===== src/rtl/n64_poll_scheduler.sv =====
// n64_poll_scheduler: paces N64 controller polls, supervises each serial
// transaction through the interface busy line, latches completed samples,
// and recovers from stalled transactions with a controller reset sequence.
//
// state | meaning
// ------+-------------------------------------------------------------
// IDLE  | polling stopped; waits for enable or reset_req
// RST   | controller_reset held high for RESET_CYCLES cycles
// WAIT  | counting down the poll spacing P
// REQ   | one-cycle polling_enable pulse, arms the ACK timeout
// ACK   | waiting for busy to rise
// BUSY  | waiting for busy to fall
// LATCH | sample captured, poll_count bumped, timeout_err cleared
// ERR   | ACK/BUSY phase timed out; timeout_err set, then reset sequence
module n64_poll_scheduler #(
  parameter int DEFAULT_PERIOD = 1000000,
  parameter int PERIOD_W       = 24,
  parameter int RESET_CYCLES   = 64,
  parameter int TIMEOUT_CYCLES = 200000
) (
  input  logic                PCLK,
  input  logic                reset,
  input  logic                enable,
  input  logic                reset_req,
  input  logic [PERIOD_W-1:0] period_cfg,
  input  logic                busy,
  input  logic [31:0]         button_data_in,
  output logic                polling_enable,
  output logic                controller_reset,
  output logic [31:0]         button_data,
  output logic                sample_valid,
  output logic                timeout_err,
  output logic [15:0]         poll_count
);

  // One shared down-counter serves the period, timeout and reset phases,
  // so it is sized for the widest of the three.
  localparam int TO_W  = $clog2(TIMEOUT_CYCLES + 1);
  localparam int RC_W  = $clog2(RESET_CYCLES + 1);
  localparam int DP_W  = $clog2(DEFAULT_PERIOD + 1);
  localparam int W_A   = (PERIOD_W > TO_W) ? PERIOD_W : TO_W;
  localparam int W_B   = (W_A > RC_W) ? W_A : RC_W;
  localparam int CNT_W = (W_B > DP_W) ? W_B : DP_W;

  localparam logic [CNT_W-1:0] CNT_ONE  = CNT_W'(1);
  localparam logic [CNT_W-1:0] DEF_LOAD = CNT_W'(DEFAULT_PERIOD);
  localparam logic [CNT_W-1:0] TO_LOAD  = CNT_W'(TIMEOUT_CYCLES);
  localparam logic [CNT_W-1:0] RST_LOAD = CNT_W'(RESET_CYCLES);

  typedef enum logic [2:0] {
    S_IDLE, S_RST, S_WAIT, S_REQ, S_ACK, S_BUSY, S_LATCH, S_ERR
  } state_t;

  state_t           state, state_next;
  logic [CNT_W-1:0] cnt, cnt_next;
  logic [CNT_W-1:0] period_load;

  assign period_load = (period_cfg == '0) ? DEF_LOAD : CNT_W'(period_cfg);

  // State register and phase down-counter.
  always_ff @(posedge PCLK) begin
    if (reset) begin
      state <= S_IDLE;
      cnt   <= '0;
    end else begin
      state <= state_next;
      cnt   <= cnt_next;
    end
  end

  // Next-state and counter reload/decrement; reset_req overrides everything
  // except an already running reset sequence.
  always_comb begin
    state_next = state;
    cnt_next   = cnt;
    if (reset_req && state != S_RST) begin
      state_next = S_RST;
      cnt_next   = RST_LOAD;
    end else begin
      case (state)
        S_IDLE: begin
          if (enable) begin
            state_next = S_WAIT;
            cnt_next   = period_load;
          end
        end
        S_RST: begin
          if (cnt == CNT_ONE) state_next = S_IDLE;
          else                cnt_next   = cnt - CNT_ONE;
        end
        S_WAIT: begin
          if (!enable)             state_next = S_IDLE;
          else if (cnt == CNT_ONE) state_next = S_REQ;
          else                     cnt_next   = cnt - CNT_ONE;
        end
        S_REQ: begin
          state_next = S_ACK;
          cnt_next   = TO_LOAD;
        end
        S_ACK: begin
          if (busy) begin
            state_next = S_BUSY;
            cnt_next   = TO_LOAD;
          end else if (cnt == CNT_ONE) begin
            state_next = S_ERR;
          end else begin
            cnt_next = cnt - CNT_ONE;
          end
        end
        S_BUSY: begin
          if (!busy)               state_next = S_LATCH;
          else if (cnt == CNT_ONE) state_next = S_ERR;
          else                     cnt_next   = cnt - CNT_ONE;
        end
        S_LATCH: begin
          if (enable) begin
            state_next = S_WAIT;
            cnt_next   = period_load;
          end else begin
            state_next = S_IDLE;
          end
        end
        S_ERR: begin
          state_next = S_RST;
          cnt_next   = RST_LOAD;
        end
        default: state_next = S_IDLE;
      endcase
    end
  end

  // Registered outputs decoded from the next state, so each pulse lines up
  // with the cycle the FSM spends in the corresponding state.
  always_ff @(posedge PCLK) begin
    if (reset) begin
      polling_enable   <= 1'b0;
      controller_reset <= 1'b0;
      sample_valid     <= 1'b0;
      timeout_err      <= 1'b0;
      button_data      <= '0;
      poll_count       <= '0;
    end else begin
      polling_enable   <= (state_next == S_REQ);
      controller_reset <= (state_next == S_RST);
      sample_valid     <= (state_next == S_LATCH);
      if (state_next == S_LATCH) begin
        button_data <= button_data_in;
        poll_count  <= poll_count + 16'd1;
        timeout_err <= 1'b0;
      end else if (state_next == S_ERR) begin
        timeout_err <= 1'b1;
      end
    end
  end

endmodule


===== config.mk =====
export PLATFORM = ihp-sg13g2
export DESIGN_NAME = n64_poll_scheduler
export DESIGN_NICKNAME = d
export VERILOG_FILES = /design/src/rtl/n64_poll_scheduler.sv
export SDC_FILE = /design/constraint.sdc
export NUM_CORES = 1
export LEC_CHECK = 0
export BUFFER_PORTS_ARGS = -buffer_cell sg13g2_buf_2
export CELL_PAD_IN_SITES_DETAIL_PLACEMENT = 1
export CELL_PAD_IN_SITES_GLOBAL_PLACEMENT = 2
export CORE_MARGIN = 30
export CORE_UTILIZATION = 36
export CTS_CLUSTER_DIAMETER = 150
export CTS_CLUSTER_SIZE = 6
export DETAILED_ROUTE_END_ITERATION = 7
export GPL_TIMING_DRIVEN = 0
export HOLD_SLACK_MARGIN = 0.03
export PLACE_DENSITY = 0.84
export SYNTH_ARGS = -nofsm -noshare
export SYNTH_HDL_FRONTEND = slang
export SYNTH_SLANG_ARGS = --single-unit

===== constraint.sdc =====
create_clock -name PCLK -period 2.5 [get_ports PCLK]
set_clock_uncertainty 0.1 [all_clocks]
set_input_delay 0.375 -clock PCLK [delete_from_list [all_inputs] [get_ports PCLK]]
set_output_delay 0.375 -clock PCLK [all_outputs]
set_load 0.005 [all_outputs]

===== ihp-sg13g2_excerpts/config.mk =====
# From ihp-sg13g2/config.mk (excerpt)
# The design's config.mk overrides what is set with ?=.
export DONT_USE_CELLS += \
sg13g2_lgcp_1 \
sg13g2_sighold \
sg13g2_slgcp_1 \
sg13g2_dfrbp_2
export IO_PLACER_V ?= Metal2
export IO_PLACER_H ?= Metal3
export CORE_MARGIN ?= 17.5
export PLACE_DENSITY ?= 0.65
export MIN_ROUTING_LAYER    ?= Metal2
export MAX_ROUTING_LAYER    ?= Metal5

===== ihp-sg13g2_excerpts/tech.lef =====
# From ihp-sg13g2/lef/sg13g2_tech.lef (excerpt)
LAYER Metal1
  TYPE ROUTING ;
  DIRECTION HORIZONTAL ;
  PITCH 0.42 ;
  WIDTH 0.16 ;
END Metal1
LAYER Metal2
  TYPE ROUTING ;
  DIRECTION VERTICAL ;
  PITCH 0.48 ;
  WIDTH 0.20 ;
END Metal2
LAYER Metal3
  TYPE ROUTING ;
  DIRECTION HORIZONTAL ;
  PITCH 0.42 ;
  WIDTH 0.20 ;
END Metal3
LAYER Metal4
  TYPE ROUTING ;
  DIRECTION VERTICAL ;
  PITCH 0.48 ;
  WIDTH 0.20 ;
END Metal4
LAYER Metal5
  TYPE ROUTING ;
  DIRECTION HORIZONTAL ;
  PITCH 0.42 ;
  WIDTH 0.20 ;
END Metal5
# From ihp-sg13g2/lef/sg13g2_stdcell.lef (excerpt)
SITE CoreSite
  CLASS CORE ;
  SIZE 0.48 BY 3.78 ;
END CoreSite

===== ihp-sg13g2_excerpts/setRC.tcl =====
# From ihp-sg13g2/setRC.tcl (excerpt)
# kohm/um and pF/um, for estimates until the routed wires are extracted.
set_layer_rc -layer Metal2 -resistance 2.53519E-03 -capacitance 1.69121E-04
set_layer_rc -layer Metal3 -resistance 1.54329E-03 -capacitance 1.82832E-04
set_layer_rc -layer Metal4 -resistance 6.31424E-04 -capacitance 1.66454E-04
set_layer_rc -layer Metal5 -resistance 6.84051E-04 -capacitance 8.57431E-05
set_wire_rc -signal -resistance 2.07259E-03 -capacitance 1.73072E-04
set_wire_rc -clock -resistance 2.48603E-03 -capacitance 1.44812E-04

===== ihp-sg13g2_excerpts/cells.lib =====
/* Parts of the Liberty data used for synthesis and timing (excerpt, values as in the source).
   Cells: for some kinds of gate, the type with the most instances after synthesis of the first run.
   It also covers part of the worst setup path after synthesis of the first run. Some of that path's
   arcs have their delay table, in full. Of an arc's conditions, only those that set its delay on
   the path are kept. Everything else is left out. */
/* ihp-sg13g2/lib/sg13g2_stdcell_typ_1p20V_25C.lib */
library (sg13g2_stdcell_typ_1p20V_25C) {
  delay_model : table_lookup;
  capacitive_load_unit (1,pf);
  leakage_power_unit : "1pW";
  time_unit : "1ns";
  voltage_unit : "1V";
  nom_temperature : 25;
  nom_voltage : 1.2;
  operating_conditions (sg13g2_stdcell_typ_1p20V_25C) {
    process : 1;
    temperature : 25;
    voltage : 1.2;
  }
  lu_table_template (TIMING_DELAY_7x7ds1) {
    variable_1 : input_net_transition;
    variable_2 : total_output_net_capacitance;
  }
  cell (sg13g2_a21oi_1) {
    area : 9.072;
    cell_leakage_power : 114.477;
    pin (Y) {
      direction : "output";
      function : "!((A1*A2)+B1)";
    }
    pin (A1) {
      direction : "input";
      capacitance : 0.00301392;
    }
    pin (A2) {
      direction : "input";
      capacitance : 0.00304949;
    }
    pin (B1) {
      direction : "input";
      capacitance : 0.00287829;
    }
  }
  cell (sg13g2_buf_16) {
    area : 45.36;
    pin (X) {
      direction : "output";
      function : "A";
      timing () {
        related_pin : "A";
        timing_sense : positive_unate;
        timing_type : combinational;
        cell_fall (TIMING_DELAY_7x7ds1) {
          index_1 ("0.0186, 0.0966, 0.174, 0.3294, 0.6408, 1.263, 2.5074");
          index_2 ("0.001, 0.3744, 0.624, 1.0368, 1.728, 2.88, 4.8");
          values ( \
            "0.0631229, 0.12956, 0.165312, 0.223308, 0.320019, 0.480939, 0.749005", \
            "0.100157, 0.167888, 0.203552, 0.261638, 0.358405, 0.519348, 0.78702", \
            "0.124746, 0.194519, 0.230303, 0.288416, 0.385101, 0.546034, 0.813954", \
            "0.160312, 0.234926, 0.270804, 0.328902, 0.425571, 0.586231, 0.854067", \
            "0.208986, 0.292811, 0.329244, 0.386726, 0.482565, 0.643289, 0.910704", \
            "0.26891, 0.367907, 0.406347, 0.464199, 0.560185, 0.719694, 0.985989", \
            "0.346639, 0.465055, 0.50836, 0.569306, 0.66554, 0.826143, 1.0922" \
          );
        }
      }
    }
    pin (A) {
      direction : "input";
      capacitance : 0.0170499;
    }
  }
  cell (sg13g2_dfrbpq_1) {
    area : 48.9888;
    cell_leakage_power : 510.516;
    pin (Q) {
      direction : "output";
      function : "IQ";
    }
    pin (CLK) {
      direction : "input";
      capacitance : 0.00276968;
    }
    pin (D) {
      direction : "input";
      capacitance : 0.00141962;
    }
    pin (RESET_B) {
      direction : "input";
      capacitance : 0.00508666;
    }
    ff (IQ,IQN) {
      clear : "RESET_B'";
      clocked_on : "CLK";
      next_state : "D";
    }
  }
  cell (sg13g2_mux2_1) {
    area : 18.144;
    cell_leakage_power : 246.339;
    pin (X) {
      direction : "output";
      function : "(!S*A0)+(S*A1)";
    }
    pin (A0) {
      direction : "input";
      capacitance : 0.00278055;
    }
    pin (A1) {
      direction : "input";
      capacitance : 0.00288461;
    }
    pin (S) {
      direction : "input";
      capacitance : 0.00505031;
    }
  }
  cell (sg13g2_nor2b_1) {
    area : 9.072;
    cell_leakage_power : 130.258;
    pin (Y) {
      direction : "output";
      function : "!(A+!B_N)";
    }
    pin (A) {
      direction : "input";
      capacitance : 0.00292348;
    }
    pin (B_N) {
      direction : "input";
      capacitance : 0.00226593;
    }
  }
  cell (sg13g2_o21ai_1) {
    area : 9.072;
    cell_leakage_power : 126.64;
    pin (Y) {
      direction : "output";
      function : "!((A1+A2)*B1)";
      timing () {
        related_pin : "B1";
        timing_sense : negative_unate;
        timing_type : combinational;
        when : "(!A1 * A2)";
        cell_fall (TIMING_DELAY_7x7ds1) {
          index_1 ("0.0186, 0.0966, 0.174, 0.3294, 0.6408, 1.263, 2.5074");
          index_2 ("0.001, 0.0234, 0.039, 0.0648, 0.108, 0.18, 0.3");
          values ( \
            "0.0305325, 0.125421, 0.189685, 0.295857, 0.473533, 0.769475, 1.2627", \
            "0.0513187, 0.164905, 0.230136, 0.336448, 0.514298, 0.81075, 1.30396", \
            "0.0623565, 0.198658, 0.268314, 0.376429, 0.554242, 0.850408, 1.34397", \
            "0.0764785, 0.250706, 0.332275, 0.450627, 0.633447, 0.929889, 1.42266", \
            "0.0946925, 0.325776, 0.429484, 0.57201, 0.778373, 1.08925, 1.58432", \
            "0.116567, 0.429012, 0.565673, 0.750947, 1.00547, 1.36629, 1.89842", \
            "0.139551, 0.558188, 0.747135, 0.995308, 1.33004, 1.78661, 2.42144" \
          );
        }
      }
    }
    pin (A1) {
      direction : "input";
      capacitance : 0.00337155;
    }
    pin (A2) {
      direction : "input";
      capacitance : 0.0033406;
    }
    pin (B1) {
      direction : "input";
      capacitance : 0.00320963;
    }
  }
}

Cells and area after synthesis of the first run, for the excerpt's cell types --
Cells by type:
- dfrbpq_1 | number 79, area 3870.1 um^2
- nor2b_1 | number 52, area 471.7 um^2
- o21ai_1 | number 44, area 399.2 um^2
- mux2_1 | number 39, area 707.6 um^2
- a21oi_1 | number 35, area 317.5 um^2
- buf_16 | number 2, area 90.7 um^2
- other types (24) | number 254, area 2311.0 um^2
- total | number 505, area 8167.9 um^2

Cell delays on the worst setup path before layout of the first run --
OpenSTA, ideal clock, no wires.
Start of the path: kind reg-to-reg, launch clock arrival 0.0000 ns
Arc by arc:
- dfrbpq_1 | arc CLK to Q, edges rise to fall, input transition 0.0000 ns, fanout 5, load capacitance 0.0147 pF, cell delay 0.1789 ns
- or4_1 | arc A to X, edges fall to fall, input transition 0.0538 ns, fanout 1, load capacitance 0.0054 pF, cell delay 0.2150 ns
- nor4_2 | arc D to Y, edges fall to rise, input transition 0.0496 ns, fanout 6, load capacitance 0.0182 pF, cell delay 0.1762 ns
- nand4_1 | arc B to Y, edges rise to fall, input transition 0.2129 ns, fanout 3, load capacitance 0.0089 pF, cell delay 0.1935 ns
- a221oi_1 | arc A2 to Y, edges fall to rise, input transition 0.1527 ns, fanout 3, load capacitance 0.0087 pF, cell delay 0.2333 ns
- o21ai_1 | arc B1 to Y, edges rise to fall, input transition 0.1801 ns, fanout 1, load capacitance 0.0036 pF, cell delay 0.0786 ns
- buf_4 | arc A to X, edges fall to fall, input transition 0.0607 ns, fanout 3, load capacitance 0.0238 pF, cell delay 0.0986 ns
- buf_16 | arc A to X, edges fall to fall, input transition 0.0343 ns, fanout 10, load capacitance 0.0603 pF, cell delay 0.0812 ns
- buf_16 | arc A to X, edges fall to fall, input transition 0.0277 ns, fanout 10, load capacitance 0.0414 pF, cell delay 0.0746 ns
- nor3_2 | arc A to Y, edges fall to rise, input transition 0.0240 ns, fanout 1, load capacitance 0.0051 pF, cell delay 0.0899 ns
- mux2_1 | arc S to X, edges rise to fall, input transition 0.1008 ns, fanout 1, load capacitance 0.0014 pF, cell delay 0.1744 ns
End of the path: arrival time 1.5942 ns, required time 2.2782 ns, setup slack 0.6841 ns

==> impl_metrics.py, run 1 <==
metrics = {
    "run_status": {
        "status": "finished with violations",
        "failed_checks": "max-fanout violations",
    },
    "timing": {
        "post-route-period-util_pct": 94.53,
        "slew_headroom_pct": 83.85,
        "final-max-slew-violation-count": 0,
        "fin_hold_ws_ps": 202.5,
        "final-setup-viol-count": 0,
        "min_period_ps": 2363,
        "fanout_violations": 1,
        "worstMarginPinSlew_ps": 404.9,
        "fmax_mhz": 423.1,
        "final-hold-violation-count": 0,
    },
    "cts": {
        "clk_pin_slew_ps": 30,
        "numCtsBuffers": 17,
        "clockRootBuffer": "buf_8",
        "htree_levels": 4,
        "cts_tree": "done",
        "cts_buffer_depth": 2,
        "cts.sinks": 79,
        "cts_hold_buf": 0,
        "clk-insertion-delay-late_ps": 300,
    },
    "power_and_ir_drop": {
        "clock_power_share_pct": 39.1,
        "ir_drop_v": 0.01030,
        "finalPower_mw": 3.510,
        "internal_power_mw": 2.851,
        "comb_power_share_pct": 10.5,
        "p_seq_share_pct": 50.4,
        "power.switching_mw": 0.6578,
        "power.leakage_nw": 700.4,
        "power_density_nw_per_um2": 326.8,
        "swShare_pct": 18.74,
    },
    "global_routing": {
        "grt_use_total_pct": 6.431,
        "grt_pass1_wl_um": 32160,
        "grt_pass1_vias": 4656,
        "overflow": 0,
        "grt_max_degree": 17,
        "antenna_found_initial": 0,
    },
    "critical_path": {
        "cp_top_family": "buffers and inverters",
        "cp_common_cell": "buf_2",
        "cp_data_arrival_time_ps": 2440,
        "cp_max_fo": 8,
        "slowest_stage": "or4_1",
        "crit_cells": 14,
        "endpoint_kind": "register",
        "worst_path_largest_cell_delay_ps": 240,
        "critical_path_buf_inv_count": 7,
        "reg2reg_to": "poll_count[7]$_SDFFE_PP0P_",
        "cp-start-kind": "register",
        "timing.reg2reg.setup_slack_ps": 140,
        "required_ps": 2580,
        "reg2regPathDepth": 14,
        "r2r-start": "cnt[8]$_SDFFE_PP0P_",
        "path_class": "register to register",
        "worstPathCellList": "or4_1, nor4_2, buf_2, nand3_1, buf_1, a22oi_1, o21ai_1, buf_4, buf_16, buf_2, buf_16, buf_2, nor3_2, mux2_1",
    },
    "synth": {
        "yosys.area.top_type": "dfrbpq_1",
        "synth_area_per_cell_um2": 16.18,
        "synthTopCellsByArea": "dfrbpq_1 47%, mux2_1 8.7%, nor2b_1 5.8%, o21ai_1 4.9%, nor2_1 4.2%",
        "syn_inst": 505,
        "ys_ff_latch": 79,
        "ys_warn_count": 1,
        "netlist_area_um2": 8168,
        "ys_types": 30,
        "netlist.area_leader.share_pct": 47.38,
        "yosysSeqAreaShare_pct": 47.38,
    },
    "run": {
        "maxCapViolCount": 0,
    },
    "layout": {
        "drive_above_1_share_pct": 18.66,
        "n_antenna_cell": 0,
        "area_delta_synth_final_pct": 31.47,
        "final_nets": 807,
        "fillers": 1579,
    },
    "die": {
        "die_w_um": 210.6,
        "start_util_pct": 36.88,
        "io_pins": 113,
        "die_area_um2": 44370,
        "coreArea_um2": 22150,
        "taps": 0,
        "die_h_um": 210.6,
        "rows": 39,
    },
    "place": {
        "dp.final_hpwl_um": 17550,
        "port_buffers": 109,
        "gp_congestion": 0.5724,
    },
    "routing": {
        "remaining_drc_errors": 0,
        "drt_pre_antenna_iters": 4,
        "vias": 4177,
        "wl_per_cell_um": 28.83,
        "drtIter0Drc": 147,
        "routed_wl_um": 21480,
        "viasPerCell": 5.607,
        "detail-route-antenna-nets": 0,
    },
    "worst_hold_path": {
        "min_path_cells": 3,
        "hp-start": "period_cfg[22]",
        "hold_class": "primary input to register",
        "min_to": "cnt[22]$_SDFFE_PP0P_",
    },
}
layout make-up:
type	count	area, um^2	share of cell area, %
Inverter	20	108.9	1.014
Buffer	33	344.7	3.210
Sequential cell	79	3870	36.04
Timing Repair Buffer	144	1250	11.64
Clock buffer	17	749.3	6.978
Multi-Input combinational cell	372	3837	35.73
Clock inverter	1	5.443	0.05068
Tie cell	79	573.4	5.339
cell usage in the layout (no fill, tap or decap), types with 31 or more instances in the layout:
| cell | synthesis | layout |
|---|---|---|
| buf_2 | 0 | 113 |
| dfrbpq_1 | 79 | 79 |
| tiehi | 1 | 79 |
| buf_1 | 27 | 58 |
| nor2b_1 | 52 | 52 |
| nor2_1 | 47 | 47 |
| o21ai_1 | 44 | 44 |
| mux2_1 | 39 | 39 |
| a21oi_1 | 35 | 35 |
| nand2_1 | 31 | 31 |
state kept, by name, indices dropped and copies added (netlist names):
register          count
button_data          32
cnt                  24
controller_reset      1
poll_count           16
polling_enable        1
sample_valid          1
state                 3
timeout_err           1
worst min-delay path, delay by kind of cell:
| family | cells | cell delay (ps) |
|---|---|---|
| AOI/OAI and AO/OA | 2 | 120 |
| buffers and inverters | 1 | 60 |
power by group through the flow:
stage                     logic (mW)  clock network [mW]  registers, mW
after floorplan                0.232                   0           1.78
after global placement         0.337                   0           1.78
after detailed placement       0.357                   0           1.79
after CTS                      0.364                1.40           1.77
after global routing           0.408                1.45           1.77
final                          0.368                1.37           1.77
layer usage:
layer	GRT usage, %	routed length (um)	vias up
Metal5	0	0	-
Metal4	0.05864	248	0
Metal2	15.05	11200	1908
Metal1	-	-	2223
Metal3	11.02	10030	46
worst max-delay path by stage:
stage / startpoint / endpoint / slack [ps]
after detailed placement: cnt[8]$_SDFFE_PP0P_ / poll_count[7]$_SDFFE_PP0P_ / -160
after floorplan: cnt[8]$_SDFFE_PP0P_ / poll_count[7]$_SDFFE_PP0P_ / 680
after global placement: cnt[8]$_SDFFE_PP0P_ / poll_count[7]$_SDFFE_PP0P_ / 350
after global routing: cnt[16]$_SDFFE_PP0P_ / poll_count[7]$_SDFFE_PP0P_ / -20
after CTS: cnt[16]$_SDFFE_PP0P_ / button_data[27]$_SDFFE_PP0P_ / 100
final: cnt[8]$_SDFFE_PP0P_ / poll_count[7]$_SDFFE_PP0P_ / 140
cells by family after synthesis:
kind of cell	synth area share, %
muxes	8.663
and+or+nand+nor	23.84
DFF	47.38
buffers and inverters	5.553
xor gates and xnor gates	0.7108
other	0.08886
AOI/OAI and AO/OA	13.77
synthesized netlist by cell type, drive strengths merged:
library cell / number
nand2: 31
nand3: 13
nor4: 14
nor2b: 52
inv: 20
o21ai: 44
nor2: 47
xor2: 1
mux2: 39
a22oi: 14
and3: 1
tiehi: 1
xnor2: 3
or4: 6
or3: 6
nand4: 4
buf: 33
dfrbpq: 79
a21o: 11
nand3b: 1
a221oi: 8
nor3: 15
or2: 6
nand2b: 13
a21oi: 35
and2: 8
metrics by stage:
stage          instances  cell area [um^2]  utilization, %  TNS (ps)  setup WS (ps)
2_1_floorplan        583              8735               -         0          684.1
3_3_place_gp         692              9723           43.90         0          345.5
3_5_place_dp         718              9912           44.75     -1116         -157.4
4_1_cts              742             10710           48.37         0          99.88
5_1_grt              745             10740           48.49    -36.58         -21.73
6_report             745             10740           48.49         0          136.7
timing repair:
action                     4_1_cts  5_1_grt
pin swaps                        4        3
setup endpoints to repair       12        7
resized for setup                1        2
setup buffers                    6        3
No activity file was read; power rests on OpenSTA's default activity.
==> run 2: changes to the inputs <==
--- a/config.mk
+++ b/config.mk
@@ -15,7 +15,10 @@
 export DETAILED_ROUTE_END_ITERATION = 7
 export GPL_TIMING_DRIVEN = 0
 export HOLD_SLACK_MARGIN = 0.03
+export MAX_ROUTING_LAYER = Metal4
 export PLACE_DENSITY = 0.84
+export REMOVE_ABC_BUFFERS = 1
 export SYNTH_ARGS = -nofsm -noshare
 export SYNTH_HDL_FRONTEND = slang
 export SYNTH_SLANG_ARGS = --single-unit
+export TNS_END_PERCENT = 1
==> impl_metrics.py, run 2 (synthesis results as in run 1) <==
metrics = {
    "run_status": {
        "status": "finished with violations",
        "failed_checks": "max-fanout violations",
    },
    "timing": {
        "post-route-period-util_pct": 90.87,
        "slew_headroom_pct": 81.39,
        "fin_setup_tns_ps": 0,
        "fin_ws_ps": 228.2,
        "fanout_violations": 1,
        "fmax_mhz": 440.2,
        "min_period_ps": 2272,
        "fin_hold_ws_ps": 204.5,
        "final-hold-violation-count": 0,
        "worstMarginPinSlew_ps": 466.7,
        "final-setup-viol-count": 0,
        "final-max-slew-violation-count": 0,
    },
    "routing": {
        "detail-route-antenna-nets": 0,
        "routed_wl_um": 20370,
        "viasPerCell": 5.589,
        "drtIter0Drc": 207,
        "drt_pre_antenna_iters": 4,
        "remaining_drc_errors": 0,
        "wl_per_cell_um": 28.02,
        "vias": 4063,
    },
    "critical_path": {
        "crit_start": "cnt[16]$_SDFFE_PP0P_",
        "required_ps": 2570,
        "cp-start-kind": "register",
        "endpoint_kind": "register",
        "cp_data_arrival_time_ps": 2340,
        "reg2regPathDepth": 12,
        "reg2reg_to": "button_data[8]$_SDFFE_PP0P_",
        "r2r-start": "cnt[16]$_SDFFE_PP0P_",
        "cp_max_fo": 8,
        "path_class": "register to register",
        "timing.reg2reg.setup_slack_ps": 230,
    },
    "power_and_ir_drop": {
        "p_seq_share_pct": 50.7,
        "ir_drop_v": 0.01249,
        "power.leakage_nw": 714.7,
        "internal_power_mw": 2.848,
        "comb_power_share_pct": 10.2,
        "swShare_pct": 18.44,
        "clock_power_share_pct": 39.1,
        "power.switching_mw": 0.6443,
        "power_density_nw_per_um2": 332.4,
    },
    "die": {
        "coreArea_um2": 22150,
        "rows": 39,
        "die_area_um2": 44370,
        "taps": 0,
        "die_h_um": 210.6,
        "die_w_um": 210.6,
        "start_util_pct": 36.88,
        "io_pins": 113,
    },
    "layout": {
        "final_nets": 789,
        "largest_register_ffs": 32,
        "fillers": 1579,
        "mostFrequentLayoutCells": "116 x buf_2, 79 x dfrbpq_1, 79 x tiehi",
        "top_register": "button_data",
        "n_antenna_cell": 0,
        "seq_area_um2": 3870,
        "multi_input_comb_area_um2": 3837,
        "final_common_cell": "buf_2",
        "largestRegisters": "button_data: 32 flops, cnt: 24 flops, poll_count: 16 flops",
        "final_cell_area_um2": 10510,
        "drive_above_1_share_pct": 18.71,
        "area_delta_synth_final_pct": 28.65,
    },
    "global_routing": {
        "overflow": 0,
        "grt_pass1_vias": 4453,
        "antenna_found_initial": 0,
        "grt_pass1_wl_um": 30840,
        "grt_use_total_pct": 8.478,
        "grt_max_degree": 17,
    },
    "cts": {
        "cts.sinks": 79,
        "clk-insertion-delay-late_ps": 300,
        "clockRootBuffer": "buf_8",
        "cts_tree": "done",
        "htree_levels": 4,
        "cts_buffer_depth": 2,
        "numCtsBuffers": 17,
        "clk_pin_slew_ps": 30,
    },
    "worst_hold_path": {
        "hold_class": "register to register",
        "min_path_cells": 2,
        "hp-start": "cnt[12]$_SDFFE_PP0P_",
        "min_to": "cnt[12]$_SDFFE_PP0P_",
    },
    "place": {
        "port_buffers": 112,
        "gp_congestion": 0.6747,
        "place_ws_ps": 59.05,
        "placed_cell_area_um2": 9703,
        "dp.final_hpwl_um": 16900,
    },
    "run": {
        "maxCapViolCount": 0,
    },
}
==> run 2: what timing repair did <==
item / 4_1_cts / 5_1_grt
setup buffers: 0 / 6
hold buffers: 0 / 0
hold endpoints to repair: 0 / 0
resized for setup: 0 / 1
endpoints found under the setup margin: 0 / 24
==> run 2: final cells by class <==
| class | count | area share (%) |
|---|---|---|
| Sequential cell | 79 | 36.83 |
| Multi-Input combinational cell | 372 | 36.52 |
| Timing Repair Buffer | 159 | 12.98 |
| Clock buffer | 17 | 7.131 |
| Tie cell | 79 | 5.456 |
| Inverter | 20 | 1.036 |
| Clock inverter | 1 | 0.05180 |
==> run 2: through the flow <==
step	utilization, %	std cells	power (mW)
after floorplan	-	550	1.995
after global placement	42.47	662	2.106
after detailed placement	43.81	703	2.132
after CTS	47.22	721	3.511
after global routing	47.45	727	3.611
final	47.45	727	3.493
==> run 2: worst max-delay path by stage <==
stage / endpoint / slack, ps / depth (start not counted)
floorplan: button_data[0]$_SDFFE_PP0P_ / -620 / 7
global placement: button_data[8]$_SDFFE_PP0P_ / -1490 / 7
detailed placement: button_data[8]$_SDFFE_PP0P_ / 60 / 11
CTS: button_data[8]$_SDFFE_PP0P_ / 40 / 11
global route: button_data[0]$_SDFFE_PP0P_ / -30 / 12
finish: button_data[8]$_SDFFE_PP0P_ / 230 / 12
==> run 2: worst max-delay path: stages, from the launching register on <==
cell	delay [ps]
dfrbpq_1	200
or4_1	250
nor4_1	230
nand4_1	160
buf_2	120
a221oi_1	200
o21ai_1	80
buf_1	120
buf_1	130
buf_1	140
buf_2	160
mux2_1	160
nor2b_1	90
==> run 2: per-layer routing <==
layer	wire length (um)	global-route usage (%)	share of wire, %	vias to the layer above
Metal1	-	-	-	2187
Metal5	0	-	0	-
Metal2	11020	15.03	54	1828
Metal4	236	0.04887	1.2	0
Metal3	9118	9.951	45	48
==> run 2: power groups by stage <==
| stage | sequential (mW) | combinational (mW) | clock, mW |
|---|---|---|---|
| 2_1_floorplan | 1.78 | 0.213 | 0 |
| 3_3_place_gp | 1.79 | 0.318 | 0 |
| 3_5_place_dp | 1.79 | 0.346 | 0 |
| 4_1_cts | 1.77 | 0.347 | 1.39 |
| 5_1_grt | 1.77 | 0.397 | 1.44 |
| 6_report | 1.77 | 0.357 | 1.36 |
==> run 3: changes to the inputs <==
--- a/config.mk
+++ b/config.mk
@@ -5,18 +5,18 @@
 export SDC_FILE = /design/constraint.sdc
 export NUM_CORES = 1
 export LEC_CHECK = 0
-export BUFFER_PORTS_ARGS = -buffer_cell sg13g2_buf_2
 export CELL_PAD_IN_SITES_DETAIL_PLACEMENT = 1
 export CELL_PAD_IN_SITES_GLOBAL_PLACEMENT = 2
 export CORE_MARGIN = 30
-export CORE_UTILIZATION = 36
+export CORE_UTILIZATION = 40
 export CTS_CLUSTER_DIAMETER = 150
 export CTS_CLUSTER_SIZE = 6
 export DETAILED_ROUTE_END_ITERATION = 7
+export DONT_BUFFER_PORTS = 1
 export GPL_TIMING_DRIVEN = 0
 export HOLD_SLACK_MARGIN = 0.03
 export MAX_ROUTING_LAYER = Metal4
-export PLACE_DENSITY = 0.84
+export PLACE_DENSITY = 0.82
 export REMOVE_ABC_BUFFERS = 1
 export SYNTH_ARGS = -nofsm -noshare
 export SYNTH_HDL_FRONTEND = slang
==> impl_metrics.py, run 3 (synthesis results as in run 1) <==
metrics = {
    "critical_path": {
        "cp_data_arrival_time_ps": 2420,
        "path_class": "register to register",
        "critical_path_buf_inv_count": 6,
        "slowest_stage": "or4_1",
        "required_ps": 2560,
        "worst_path_largest_cell_delay_ps": 240,
        "cp_top_family": "buffers and inverters",
        "endpoint_kind": "register",
        "cp-start-kind": "register",
        "worstPathCellList": "or4_1, nor4_2, buf_2, nand4_1, buf_2, a221oi_1, o21ai_1, buf_1, buf_1, buf_2, buf_2, or3_1, a21oi_1",
        "cp_max_fo": 8,
        "cp_common_cell": "buf_2",
    },
    "layout": {
        "largestRegisters": "button_data: 32 flops, cnt: 24 flops, poll_count: 16 flops",
        "area_delta_synth_final_pct": 15.15,
        "drive_above_1_share_pct": 4.493,
        "top_register": "button_data",
        "largest_register_ffs": 32,
        "final_core_util_pct": 47.17,
        "n_antenna_cell": 0,
        "mostFrequentLayoutCells": "79 x dfrbpq_1, 79 x tiehi, 52 x nor2b_1",
        "final_nets": 663,
    },
    "routing": {
        "routed_wl_um": 19300,
        "drt_pre_antenna_iters": 4,
        "wl_per_cell_um": 32.12,
        "vias": 3676,
        "viasPerCell": 6.116,
        "remaining_drc_errors": 0,
        "drtIter0Drc": 190,
        "detail-route-antenna-nets": 0,
    },
    "place": {
        "dp.final_hpwl_um": 15570,
        "gp_congestion": 0.6744,
        "place_ws_ps": -37.39,
        "port_buffers": 0,
    },
    "timing": {
        "min_period_ps": 2357,
        "worstMarginPinSlew_ps": 440.6,
        "fin_setup_tns_ps": 0,
        "final-hold-violation-count": 0,
        "final-max-slew-violation-count": 0,
        "fanout_violations": 1,
        "slew_headroom_pct": 82.43,
        "post-route-period-util_pct": 94.26,
        "final-setup-viol-count": 0,
        "fmax_mhz": 424.4,
        "fin_ws_ps": 143.5,
    },
    "die": {
        "die_area_um2": 41170,
        "start_util_pct": 40.97,
        "die_w_um": 202.9,
        "die_h_um": 202.9,
        "coreArea_um2": 19940,
        "rows": 37,
        "taps": 0,
        "io_pins": 113,
    },
    "global_routing": {
        "overflow": 0,
        "grt_max_degree": 65,
        "grt_pass1_wl_um": 29230,
        "grt_use_total_pct": 8.686,
        "grt_pass1_vias": 3909,
        "antenna_found_initial": 0,
    },
    "run_status": {
        "status": "finished with violations",
        "failed_checks": "max-fanout violations",
    },
    "cts": {
        "cts_tree": "done",
        "numCtsBuffers": 17,
        "cts_hold_buf": 0,
        "cts_buffer_depth": 2,
        "cts.sinks": 79,
        "htree_levels": 4,
        "clk-insertion-delay-late_ps": 290,
        "clk_pin_slew_ps": 30,
        "clockRootBuffer": "buf_8",
    },
    "power_and_ir_drop": {
        "finalPower_mw": 3.441,
        "power.leakage_nw": 648.8,
        "power_density_nw_per_um2": 365.8,
        "ir_drop_v": 0.005436,
    },
    "run": {
        "maxCapViolCount": 0,
    },
    "worst_hold_path": {
        "hold_class": "primary input to register",
    },
}
[run 3: cell types whose count changed in the layout (fill, tap and decap cells not counted), sizes merged]
cell	before	now
buf	176	50
[run 3: path summary, 6_finish.rpt]
check | from | to | slack, ps | cells past startpoint
worst max register to register | cnt[9]$_SDFFE_PP0P_ | poll_count[3]$_SDFFE_PP0P_ | 140 | 13
worst min-delay path | reset | poll_count[6]$_SDFFE_PP0P_ | 50 | 1
worst max-delay path | cnt[9]$_SDFFE_PP0P_ | poll_count[3]$_SDFFE_PP0P_ | 140 | 13
worst min register to register | cnt[12]$_SDFFE_PP0P_ | cnt[12]$_SDFFE_PP0P_ | 190 | 2
[run 3: per-layer routing]
layer	vias to the layer above	GRT usage, %	wire, um
Metal2	1706	16.11	10690
Metal5	-	-	0
Metal1	1934	-	-
Metal3	36	9.635	8428
Metal4	0	0.05275	189
[run 3: final cells by class]
| class | instances | area [um^2] |
|---|---|---|
| inverters | 20 | 108.9 |
| repair buffers | 33 | 250.4 |
| fillers | 1382 | 10530 |
| clock inverters | 1 | 5.443 |
| tie cells | 79 | 573.4 |
| clock buffers | 17 | 749.3 |
| flip-flops and latches | 79 | 3870 |
| multi-input cells | 372 | 3848 |
[run 3: timing repair]
| action | 4_1_cts | 5_1_grt |
|---|---|---|
| resized for setup | 0 | 4 |
| setup buffers | 2 | 2 |
| pin swaps | 3 | 3 |
| setup endpoints to repair | 6 | 16 |
[run 3: report_power, final]
part	internal [mW]	total, mW	switching, mW
clock	0.957	1.37	0.409
combinational	0.109	0.303	0.193
sequential	1.75	1.77	0.0183
total	2.82	3.44	0.621
[run 3: stage by stage]
| stage | hold WS (ps) | std cells | cell area, um^2 |
|---|---|---|---|
| after CTS | 54.97 | 599 | 9371 |
| after floorplan | 164.7 | 550 | 8390 |
| after detailed placement | 190.6 | 579 | 8600 |
| after global placement | 179.2 | 550 | 8390 |
| after global routing | 56.10 | 601 | 9406 |
| final | 45.43 | 601 | 9406 |
